==> src/rtl/pulse_wave.sv <==
// rtl/pulse_wave.sv - bipolar pulse-wave tone source with glitch-free period/duty/amplitude updates
// Define PULSE_WAVE_DUTY_EN to enable the programmable duty cycle; otherwise a pure square wave.
module pulse_wave #(
  parameter int PERIOD_W = 19,
  parameter int DUTY_W   = 8,
  parameter int OUT_W    = 16
) (
  input  logic                clk48m,
  input  logic                rst,
  input  logic [PERIOD_W-1:0] period,
  input  logic [DUTY_W-1:0]   duty,
  input  logic [OUT_W-2:0]    amplitude,
  input  logic                sync,
  output logic [OUT_W-1:0]    value,
  output logic                wrap
);

  logic [PERIOD_W-1:0] per_q;
  logic [PERIOD_W-1:0] thr_q;
  logic [PERIOD_W-1:0] c;
  logic [PERIOD_W-1:0] c_next;
  logic [PERIOD_W-1:0] thr_raw;
  logic [PERIOD_W-1:0] thr_new;
  logic [OUT_W-2:0]    amp_q;
  logic [OUT_W-1:0]    amp_pos;
  logic                commit;

  assign c_next  = c + PERIOD_W'(1);
  assign amp_pos = {1'b0, amp_q};
  // per_q==0 (mute) commits every cycle, so the c==per_q-1 underflow never matters.
  assign commit  = (per_q == '0) || (c == per_q - PERIOD_W'(1)) || sync;

`ifdef PULSE_WAVE_DUTY_EN
  logic [PERIOD_W+DUTY_W-1:0] prod;

  assign prod    = {{DUTY_W{1'b0}}, period} * {{PERIOD_W{1'b0}}, duty};
  assign thr_raw = (duty != '0) ? prod[PERIOD_W+DUTY_W-1:DUTY_W] : (period >> 1);
`else
  logic unused_duty;

  assign unused_duty = ^duty;
  assign thr_raw     = period >> 1;
`endif

  // Phase 0 is always high, so a nonzero period needs at least one high cycle.
  assign thr_new = ((period != '0) && (thr_raw == '0)) ? PERIOD_W'(1) : thr_raw;

  always_ff @(posedge clk48m or posedge rst) begin
    if (rst) begin
      per_q <= '0;
      thr_q <= '0;
      amp_q <= '0;
      c     <= '0;
      value <= '0;
      wrap  <= 1'b0;
    end else if (commit) begin
      per_q <= period;
      amp_q <= amplitude;
      thr_q <= thr_new;
      c     <= '0;
      if (period == '0) begin
        value <= '0;
        wrap  <= 1'b0;
      end else begin
        value <= {1'b0, amplitude};
        wrap  <= 1'b1;
      end
    end else begin
      c     <= c_next;
      wrap  <= 1'b0;
      value <= (c_next < thr_q) ? amp_pos : -amp_pos;
    end
  end

endmodule

==> config.mk <==
export PLATFORM = ihp-sg13g2
export DESIGN_NAME = pulse_wave
export DESIGN_NICKNAME = d
export VERILOG_FILES = /design/src/rtl/pulse_wave.sv
export SDC_FILE = /design/constraint.sdc
export NUM_CORES = 1
export LEC_CHECK = 0
export ABC_AREA = 1
export BUFFER_PORTS_ARGS = -buffer_cell sg13g2_buf_4
export CAP_MARGIN = 5
export CORE_ASPECT_RATIO = 0.75
export CORE_MARGIN = 20
export CORE_UTILIZATION = 41
export CTS_CLUSTER_SIZE = 5
export DETAILED_ROUTE_END_ITERATION = 6
export HOLD_SLACK_MARGIN = 0.1
export PLACE_DENSITY_LB_ADDON = 0.08
export SYNTH_ARGS = -nofsm -noshare
export SYNTH_HDL_FRONTEND = slang
export SYNTH_SLANG_ARGS = --single-unit
==> constraint.sdc <==
create_clock -name clk48m -period 4.1 [get_ports clk48m]
set_input_delay 0.82 -clock clk48m [delete_from_list [all_inputs] [get_ports clk48m]]
set_output_delay 0.82 -clock clk48m [all_outputs]
set_load 0.01 [all_outputs]
# Word level (Yosys, flattened, before mapping)
# Cells that the tools add are included.
[op_classes]
addsub = 3
multipliers = 0
div_mod_pow = 0
magnitude_cmp = 1
n_eq_ne = 1
shift = 0
muxes = 7
bitwise_logic = 0
n_reduce_logical = 7
[op_table]
columns = ["op", "count"]
rows = [
  ["19-bit zero test", 3],
  ["16-bit 2-to-1 mux", 2],
  ["19-bit by 1-bit adder with 19-bit output (second input constant)", 1],
  ["19-bit equality test", 1],
  ["19-bit < comparator", 1],
  ["19-bit 2-to-1 mux", 1],
  ["19-bit nonzero test", 1],
  ["19-bit by 1-bit subtractor with 19-bit output (second input constant)", 1],
  ["18-bit 2-to-1 mux", 1],
  ["15-bit negation with 16-bit output", 1],
  ["15-bit 2-to-1 mux", 1],
  ["1-bit logical OR", 2],
  ["1-bit 2-to-1 mux", 2],
  ["1-bit logical AND", 1],
]
[word_totals]
regBits = 89
latchBits = 0
ram_bits = 0
mem_bits_ro = 0
input_bits = 45
out_inout_bits = 17
wordCells = 25
mem_count = 0

# Depth between registers and ports, before layout
# Gate-level depths: netlist (run 1).
[logic_depth]
ltp_word = 5
mapped_depth = 28
depth_no_buf = 27

# Least setup slack after synthesis (run 1)
# No wires, ideal clock.
[synth_timing]
path_kind = "flip-flop to flip-flop"
start = "reg c[0]"
end = "reg value[14]"
setup_ns = 0.125
arrival_time_ns = 2.109
t_required_ns = 3.975
slack_ns = 1.866
path_stages_with_launch = 19
n_path_buf = 3
synth_period_minus_slack_ns = 2.234
path_cell_list = "dfrbpq_1 buf_16 nand3_1 nor3_2 nand4_1 nor3_2 nand4_1 nor2_2 nand4_1 xnor2_1 inv_1 o21ai_1 inv_2 nand2_2 buf_8 buf_16 nand2_1 nand2_1 nand3_1"
[synth_via]
elab_chain_len = 4
elab_cells_between_ends = 7
classes_between = "add/sub: 1; order compare: 1; eq/ne: 1; mux: 2; reduce/logical: 2"
[synth_lines]
columns = ["item", "line", "rtl"]
rows = [
  ["start: declaration", "20", "logic [PERIOD_W-1:0] c;"],
  ["start signal: assignment", "69", "c <= c_next;"],
  ["19-bit by 1-bit adder with 19-bit output or 19-bit equality test (tied branches)", "28, 31", ""],
  ["19-bit < comparator or 1-bit logical OR (tied branches)", "71, 31", ""],
  ["16-bit 2-to-1 mux or 1-bit logical OR (tied branches)", "71, 31", ""],
  ["16-bit 2-to-1 mux (*)", "56", "end else if (commit) begin"],
  ["end signal: assignment", "65", "value <= {1'b0, amplitude};"],
  ["end signal: assignment", "71", "value <= (c_next < thr_q) ? amp_pos : -amp_pos;"],
  ["end: declaration", "14", "output logic [OUT_W-1:0] value,"],
]
# Every way passes the cells marked *; elsewhere a longest branch is shown, timed or not.
# A chain may end at the register's enable or synchronous reset.

# Worst setup path in the final report (run 1)
[layout_timing]
start = "reg per_q[1]"
end = "reg per_q[5]"
[layout_via]
elab_chain_len = 4
elab_cells_between_ends = 5
classes_between = "add/sub: 1; eq/ne: 1; reduce/logical: 3"
[layout_lines]
columns = ["item", "line", "rtl"]
rows = [
  ["start: declaration", "18", "logic [PERIOD_W-1:0] per_q;"],
  ["start signal: assignment", "57", "per_q <= period;"],
  ["19-bit by 1-bit subtractor with 19-bit output", "31", "assign commit = (per_q == '0) || (c == per_q - PERIOD_W'(1)) || sync;"],
  ["19-bit equality test", "31", ""],
  ["1-bit logical OR (*) (2 in a row)", "31", ""],
]
# Marks and branches as above.

==> results of run 1 <==
worst max-delay path by stage:
stage                         start              endpoint  slack, ns  cells past startpoint
2_1_floorplan                   rst  amp_q[0]$_DFFE_PP0P_       1.83                      1
3_3_place_gp   per_q[1]$_DFFE_PP0P_  per_q[5]$_DFFE_PP0P_       0.92                     18
3_5_place_dp   per_q[1]$_DFFE_PP0P_  per_q[4]$_DFFE_PP0P_       0.88                     18
4_1_cts        per_q[1]$_DFFE_PP0P_  per_q[5]$_DFFE_PP0P_       0.87                     18
5_1_grt        per_q[1]$_DFFE_PP0P_  per_q[4]$_DFFE_PP0P_       0.44                     18
6_report       per_q[1]$_DFFE_PP0P_  per_q[5]$_DFFE_PP0P_       0.92                     18
flip-flops by register name, summed over array words and instances (netlist names):
name / flops
amp_q: 15
c: 19
per_q: 19
thr_q: 1
value: 16
wrap: 1
worst max-delay path, stage by stage (launching register included):
cell and delay [ns]:
dfrbpq_1 0.19, nor2_2 0.12, nand4_1 0.21, nor3_2 0.15, nand4_1 0.31, nor3_2 0.18, nand3_1 0.20, nor2_2 0.12
nand4_1 0.31, nand3_1 0.11, nand2_1 0.08, nand2_1 0.05, nor2_2 0.05, nor2_1 0.28, buf_1 0.22, buf_1 0.18
buf_1 0.18, nor2_1 0.06, a21oi_1 0.07
metrics by stage:
stage	power (mW)	hold slack (ns)	cell area (sq um)	utilization	std cells
after global placement	1.16	0.283	8610	0.457	658
after detailed placement	1.17	0.302	8610	0.457	658
after floorplan	1.11	0.268	8010	-	594
after global routing	2.06	0.346	9410	0.500	684
final	1.99	0.309	9410	0.500	684
after CTS	2.01	0.311	9410	0.500	684
power by group:
part | total, mW | switching (mW) | internal, mW
logic | 0.155 | 0.0815 | 0.0739
registers | 1.00 | 0.0215 | 0.980
clock network | 0.830 | 0.241 | 0.589
per-layer routing:
layer / up-vias / routed length [microns] / track usage
Metal1: 2101 / - / -
Metal2: 1653 / 7470 / 0.149
Metal3: 29 / 6710 / 0.108
Metal4: 4 / 182 / 0
Metal5: - / 61 / 0
cell type report:
class | count | area (sq um)
timing repair buffer | 84 | 994
clock buffer | 17 | 749
fill | 1134 | 9430
multi-input combinational | 433 | 3750
inverter | 70 | 390
clock inverter | 9 | 49.0
sequential | 71 | 3480
logic make-up after synthesis:
group	share of synthesized area
AND/OR/NAND/NOR	0.370
buffers and inverters	0.0968
flip-flops	0.435
AO/OA/AOI/OAI	0.0641
XOR/XNOR	0.0345
synthesized netlist by cell type:
| cell type | n |
|---|---|
| a22oi_1 | 2 |
| buf_4 | 7 |
| nand4_1 | 12 |
| o21ai_1 | 18 |
| inv_1 | 67 |
| nor3_2 | 4 |
| nor4_1 | 2 |
| buf_1 | 1 |
| nor2_1 | 68 |
| buf_16 | 3 |
| a21oi_1 | 15 |
| nand2_2 | 11 |
| nand2_1 | 169 |
| inv_4 | 1 |
| nand3_1 | 61 |
| xnor2_1 | 19 |
| buf_8 | 4 |
| dfrbpq_1 | 71 |
| nor2b_1 | 22 |
| nor3_1 | 4 |
| or4_1 | 1 |
| nand2b_1 | 4 |
| a221oi_1 | 1 |
| buf_2 | 5 |
| a21o_1 | 14 |
| nor2_2 | 6 |
| inv_2 | 2 |
==> reports/results.txt, run 1 <==
Fin crit period - 3.18 ns
Final cycle utilization of the critical path - 0.775
Avg Vias per Cell - 5.54
Fin. max-slew vios - 0
Most common cell after layout, fill and taps aside - nand2_1
Antenna cells - 0
Worst Hold Path Cells - 2
Detailed placement HPWL - 11600 microns
P&R area growth vs syn - 17.6%
Clk slew on worst S/H paths - 0.03 ns
Pre-antenna DRT Iters - 4
Die X - 201 microns
Hold Buf Count CTS - 0
Cts repair resizes - 0
Clk Latency, worst-skew pair - 0.29 ns
Post-CTS Setup Inserts - 0
Cell Pwr Density - 211 nW/um^2
H-tree depth - 4
Unrepaired setup endpoints after global routing - false
Worst min-delay path startpoint - thr_q[0]$_DFFE_PP0P_
Initial DRC count - 137
CP endpoint kind - register
Peak VDD IR - 2.69 mV
Setup TNS - 0 ns
Total Wirelength - 14400 microns
Initial antenna violation count - 0
Die Span Y - 161 microns
Slew HR - 0.862
Worst-Margin Slew - 0.345 ns
Syn Area/Cell - 13.5 sq um
Post-synth top area share - 0.435
Largest fanout on the critical path - 7
Failing checks - max-fanout violations
Initial Util - 0.425
Max-cap violations - 0
RR Endpoint - per_q[5]$_DFFE_PP0P_
Area leader, netlist - dfrbpq_1
YS warnings - 1
Critical path arrival - 3.34 ns
R2r setup slk - 0.92 ns
Sinks on Clock Net - 71
Mapped Area - 8010 sq um
CTS tree - built
# DRC - 0
#FFs+latches synth - 71
Clk root buf - buf_8
Core area - 18800 sq um
I/O pins - 62
Startpoint Class - register
Die ar. - 32400 sq um
Number of buffers created by CTS - 17
Hold EP - thr_q[0]$_DFFE_PP0P_
Largest net degree at the start of global routing - 17
Port-buffer cells - 53
Worst r2r path cells - 18
First-pass GRT wire length - 23800 microns
Gpl congestion - 0.485
Share of cells above drive strength 1 - 0.137
GRT Util Overall - 0.0633
# Taps - 0
Mapped Cells - 594
WL/cell - 21.1 microns
Commonest non-fill, non-tap cells in the layout - nand2_1 (169), inv_1 (76), dfrbpq_1 (71), nor2_1 (68), nand3_1 (61)
Worst setup path class - register to register
Syn Nets - 639
# rows - 31
Sequential share of the synthesized area - 0.435
Worst slack, placed - 0.882 ns
Post-route clock skew - 0.00265 ns
# setup viols final - 0
Area contributors post-synth - dfrbpq_1 (43%), nand2_1 (15%), nand3_1 (6.9%)
Final Hold Fails - 0
Fmax - 315 MHz
Max-fanout violation count - 1
Required time worst endpoint - 4.26 ns
Critical R2R Launch - per_q[1]$_DFFE_PP0P_
Layout Nets - 722
Run status - finished with violations
Total gr overflow - 0
Via count - 3787
Vias in the first global route - 3979
Synth cell types - 27
Post-DRT Antenna Nets - 0
Static leakage - 642 nW
Fin worst setup slack - 0.922 ns
Max Buffers Root-to-Sink - 2
Worst Hold Class - register to register
No activity file was read; power rests on OpenSTA's default activity.
==> run 2, diff against run 1 <==
clock period = 3.1 ns   (was 4.1 ns; I/O delays follow)
==> reports/results.txt, run 2 (same netlist as run 1, synthesis figures left out) <==
Run status - finished with violations
Failing checks - max-fanout violations
Static leakage - 635 nW
Multi-input logic area - 3760 sq um
Final cycle utilization of the critical path - 0.879
Initial DRC count - 187
Crit path depth - 17
CP delay by family, top - simple AND/OR/NAND/NOR gates
Routed wl Metal3 - 6960 microns
Share of cells above drive strength 1 - 0.145
Worst Hold Path Cells - 2
Crit path top cell by count - nand4_1
Fin worst setup slack - 0.376 ns
First-pass GRT wire length - 24300 microns
Detailed placement HPWL - 11500 microns
Setup TNS - 0 ns
# rows - 31
GRT Util Overall - 0.0645
Number of buffers created by CTS - 17
Worst slack, placed - 0.181 ns
Metal4 wire length - 197 microns
Worst-Margin Slew - 0.293 ns
Gpl congestion - 0.486
Antenna cells - 0
Initial antenna violation count - 0
Via count - 3865
Die X - 201 microns
Hold slack - 0.295 ns
Power, Total - 2.64 mW
Sinks on Clock Net - 71
Total Wirelength - 14500 microns
WL/cell - 21.0 microns
Required time worst endpoint - 3.27 ns
Layout Utilization - 0.505
Post-route cell area - 9510 sq um
Port-buffer cells - 53
Layout Nets - 730
# Taps - 0
# setup viols final - 0
Worst Hold Class - register to register
Worst-path cell chain - nand3_1 > nor3_2 > nand4_1 > nor3_2 > nand4_1 > nor2_2 > nand4_1 > buf_2 > xnor2_1 > inv_1 > o21ai_1 > inv_2 > nand2_2 > buf_1 > nand2_2 > nand2_1 > nand3_1
Worst r2r path cells - 17
Routed length on Metal2 - 7390 microns
Total area of sequential cells - 3480 sq um
Avg Vias per Cell - 5.59
H-tree depth - 4
Max-fanout violation count - 1
Largest fanout on the critical path - 8
Vias in the first global route - 4139
Critical path arrival - 2.89 ns
Post-route clock skew - 0.00584 ns
Crit path buf inv count - 4
Post-DRT Antenna Nets - 0
Die Span Y - 161 microns
Max-cap violations - 0
# DRC - 0
Clk slew on worst S/H paths - 0.03 ns
Die ar. - 32400 sq um
Fin crit period - 2.72 ns
Fmax - 367 MHz
Startpoint Class - register
Fin. max-slew vios - 0
Largest net degree at the start of global routing - 17
Slew HR - 0.883
Commonest non-fill, non-tap cells in the layout - nand2_1 (169), inv_1 (76), dfrbpq_1 (71), nor2_1 (67), nand3_1 (61)
Peak VDD IR - 4.67 mV
CTS tree - built
Most common cell after layout, fill and taps aside - nand2_1
Slowest Stage Delay on Critical Path - 0.26 ns
Clk Latency, worst-skew pair - 0.30 ns
Fillers - 1128
Total gr overflow - 0
I/O pins - 62
Clk root buf - buf_8
Unrepaired setup endpoints after global routing - false
Core area - 18800 sq um
Pre-antenna DRT Iters - 4
P&R area growth vs syn - 18.8%
CP endpoint kind - register
Hold Buf Count CTS - 0
Initial Util - 0.425
Finished Layout Cells - 692
Final Hold Fails - 0
Cell Pwr Density - 278 nW/um^2
CP max-delay cell - dfrbpq_1
Worst setup path class - register to register
Top flop regs - c (19), per_q (19), value (16)
Max Buffers Root-to-Sink - 2
Post-DP Area - 8680 sq um
Placed cell count - 664
run 2: cell count changes in the layout (fill, tap and decap cells not counted):
cell    before  now
buf_2        0    2
buf_1       31   34
nor2_2       6    7
nor2_1      68   67
buf_4       53   55
buf_8        1    2
run 2: worst register-to-register path, stage delays in order (launching register included):
cell      delay, ns
dfrbpq_1       0.26
nand3_1        0.25
nor3_2         0.17
nand4_1        0.24
nor3_2         0.16
nand4_1        0.22
nor2_2         0.16
nand4_1        0.19
buf_2          0.14
xnor2_1        0.08
inv_1          0.07
o21ai_1        0.14
inv_2          0.06
nand2_2        0.08
buf_1          0.20
nand2_2        0.07
nand2_1        0.04
nand3_1        0.08
run 2: timing repair:
action                     in CTS  in global routing
gates resized for setup         0                  1
setup endpoints to repair       0                 38
setup buffers                   0                  2
run 2: path summary, 6_finish.rpt:
kind / end / startpoint / slack, ns
max reg2reg: value[13]$_DFF_PP0_ / c[0]$_DFF_PP0_ / 0.38
max: value[13]$_DFF_PP0_ / c[0]$_DFF_PP0_ / 0.38
min reg2reg: thr_q[0]$_DFFE_PP0P_ / thr_q[0]$_DFFE_PP0P_ / 0.29
min: thr_q[0]$_DFFE_PP0P_ / thr_q[0]$_DFFE_PP0P_ / 0.29
min in group asynchronous: c[5]$_DFF_PP0_ / rst / 0.84
max in group asynchronous: per_q[16]$_DFFE_PP0P_ / rst / 1.72
run 2: cell type report:
type | count | share of cell area
Inverter | 70 | 0.0410
Sequential cell | 71 | 0.366
Clock buffer | 17 | 0.0788
Clock inverter | 9 | 0.00515
Timing Repair Buffer | 92 | 0.114
Multi-Input combinational cell | 433 | 0.395
run 2: report_power, final:
part           switching (mW)  internal, mW
combinational           0.108        0.0999
clock                   0.329         0.780
sequential             0.0286          1.30
total                   0.465          2.18
run 2: layer usage:
metal | GRT usage | part of all wire | vias up
Metal1 | - | - | 2122
Metal2 | 0.150 | 0.51 | 1698
Metal3 | 0.112 | 0.48 | 45
Metal4 | 0 | 0.014 | 0
Metal5 | 0 | 0 | -
==> run 3, diff against run 2 <==
BUFFER_PORTS_ARGS = -buffer_cell sg13g2_buf_2   (was -buffer_cell sg13g2_buf_4)
TNS_END_PERCENT = 30   (was not set)
==> reports/results.txt, run 3 (same netlist as run 1, synthesis figures left out) <==
Worst r2r path cells - 21
Crit path buf inv count - 5
Sinks on Clock Net - 71
Fin worst setup slack - 0.291 ns
Routed length on Metal2 - 7610 microns
Most common cell after layout, fill and taps aside - nand2_1
Die X - 201 microns
# rows - 31
Post-route clock skew - 0.00495 ns
Share of cells above drive strength 1 - 0.140
Vias in the first global route - 4160
Via count - 3859
Gpl congestion - 0.484
Worst setup path class - register to register
Hold slack - 0.293 ns
Port-buffer cells - 53
CP max-delay cell - nand4_1
Clk root buf - buf_8
Initial Util - 0.425
Fmax - 356 MHz
Power, Total - 2.63 mW
Initial DRC count - 164
CP delay by family, top - simple AND/OR/NAND/NOR gates
CTS tree - built
Largest fanout on the critical path - 8
Crit path depth - 21
Startpoint Class - register
Pre-antenna DRT Iters - 4
Post-DRT Antenna Nets - 0
Detailed placement HPWL - 12100 microns
Critical path arrival - 2.97 ns
Setup TNS - 0 ns
Worst-Margin Slew - 0.343 ns
Layout Utilization - 0.490
Slowest Stage Delay on Critical Path - 0.21 ns
Fin. max-slew vios - 0
P&R area growth vs syn - 15.3%
H-tree depth - 4
Unrepaired setup endpoints after global routing - false
Layout Nets - 733
Core area - 18800 sq um
Fin crit period - 2.81 ns
First-pass GRT wire length - 24700 microns
CP endpoint kind - register
Multi-input logic area - 3760 sq um
I/O pins - 62
Peak VDD IR - 12.6 mV
Final Hold Fails - 0
Worst-path cell chain - nor2_2 > nand4_1 > nor3_2 > nand4_1 > buf_2 > nor3_2 > nand3_1 > nor2_2 > nand4_1 > buf_1 > nand2_1 > nand2_1 > nand2_1 > nand2_1 > nor2_2 > nor2_2 > inv_4 > buf_1 > buf_1 > nand2_1 > o21ai_1
Worst Hold Class - register to register
Placed cell count - 667
Post-route cell area - 9230 sq um
Total Wirelength - 15100 microns
Fillers - 1166
# DRC - 0
Required time worst endpoint - 3.27 ns
Total gr overflow - 0
Largest net degree at the start of global routing - 17
Post-DP Area - 8410 sq um
Failing checks - max-fanout violations
Initial antenna violation count - 0
Max-cap violations - 0
Max-fanout violation count - 1
# Taps - 0
Clk Latency, worst-skew pair - 0.30 ns
# setup viols final - 0
Worst setup path start - per_q[1]$_DFFE_PP0P_
Clk slew on worst S/H paths - 0.03 ns
Worst Hold Path Cells - 2
Commonest non-fill, non-tap cells in the layout - nand2_1 (169), inv_1 (76), dfrbpq_1 (71), nor2_1 (67), nand3_1 (61)
Number of buffers created by CTS - 17
Die ar. - 32400 sq um
GRT Util Overall - 0.0659
Metal4 wire length - 132 microns
Routed wl Metal3 - 7320 microns
Finished Layout Cells - 695
Run status - finished with violations
Top flop regs - c (19), per_q (19), value (16)
Static leakage - 642 nW
Antenna cells - 0
Critical R2R Launch - per_q[1]$_DFFE_PP0P_
Crit path top cell by count - nand2_1
Worst min-delay path startpoint - thr_q[0]$_DFFE_PP0P_
Max layer used - Metal4
Final cycle utilization of the critical path - 0.906
Max Buffers Root-to-Sink - 2
Slew HR - 0.863
Worst slack, placed - 0.216 ns
Die Span Y - 161 microns
WL/cell - 21.7 microns
Total area of sequential cells - 3480 sq um
Cell Pwr Density - 285 nW/um^2
Avg Vias per Cell - 5.55
[run 3: cell count changes in the layout (fill, tap and decap cells not counted)]
| cell | delta |
|---|---|
| buf_1 | +6 |
| buf_4 | -55 |
| buf_2 | +52 |
[run 3: final cells by class]
class | instances | area share
repair buffers | 95 | 0.0871
flip-flops and latches | 71 | 0.377
clock buffers | 17 | 0.0812
multi-input cells | 433 | 0.407
clock inverters | 9 | 0.00531
inverters | 70 | 0.0423
[run 3: tightest hold or removal path: stages, from the launching register on]
cell,delay [ns]
dfrbpq_1,0.17
nand2_1,0.04
o21ai_1,0.04
[run 3: report_power, final]
part / switching (mW) / internal (mW)
sequential: 0.0283 / 1.30
combinational: 0.109 / 0.0827
clock: 0.332 / 0.780
[run 3: routing by layer]
| metal | GRT usage | vias to the layer above |
|---|---|---|
| Metal5 | 0 | - |
| Metal4 | 0 | 0 |
| Metal3 | 0.118 | 39 |
| Metal2 | 0.148 | 1692 |
| Metal1 | - | 2128 |
[run 3: worst paths after layout]
path	endpoint	slack [ns]
worst max-delay path	per_q[1]$_DFFE_PP0P_	0.29
worst min-delay path	thr_q[0]$_DFFE_PP0P_	0.29
worst max register to register	per_q[1]$_DFFE_PP0P_	0.29
worst min register to register	thr_q[0]$_DFFE_PP0P_	0.29
max in group asynchronous	per_q[8]$_DFFE_PP0P_	1.84
min in group asynchronous	value[15]$_DFF_PP0_	0.68
[run 3: repair_timing]
action,4_1_cts,5_1_grt
hold buffers,0,0
endpoints found under the setup margin,0,54
setup buffers,0,2
resized for setup,0,1
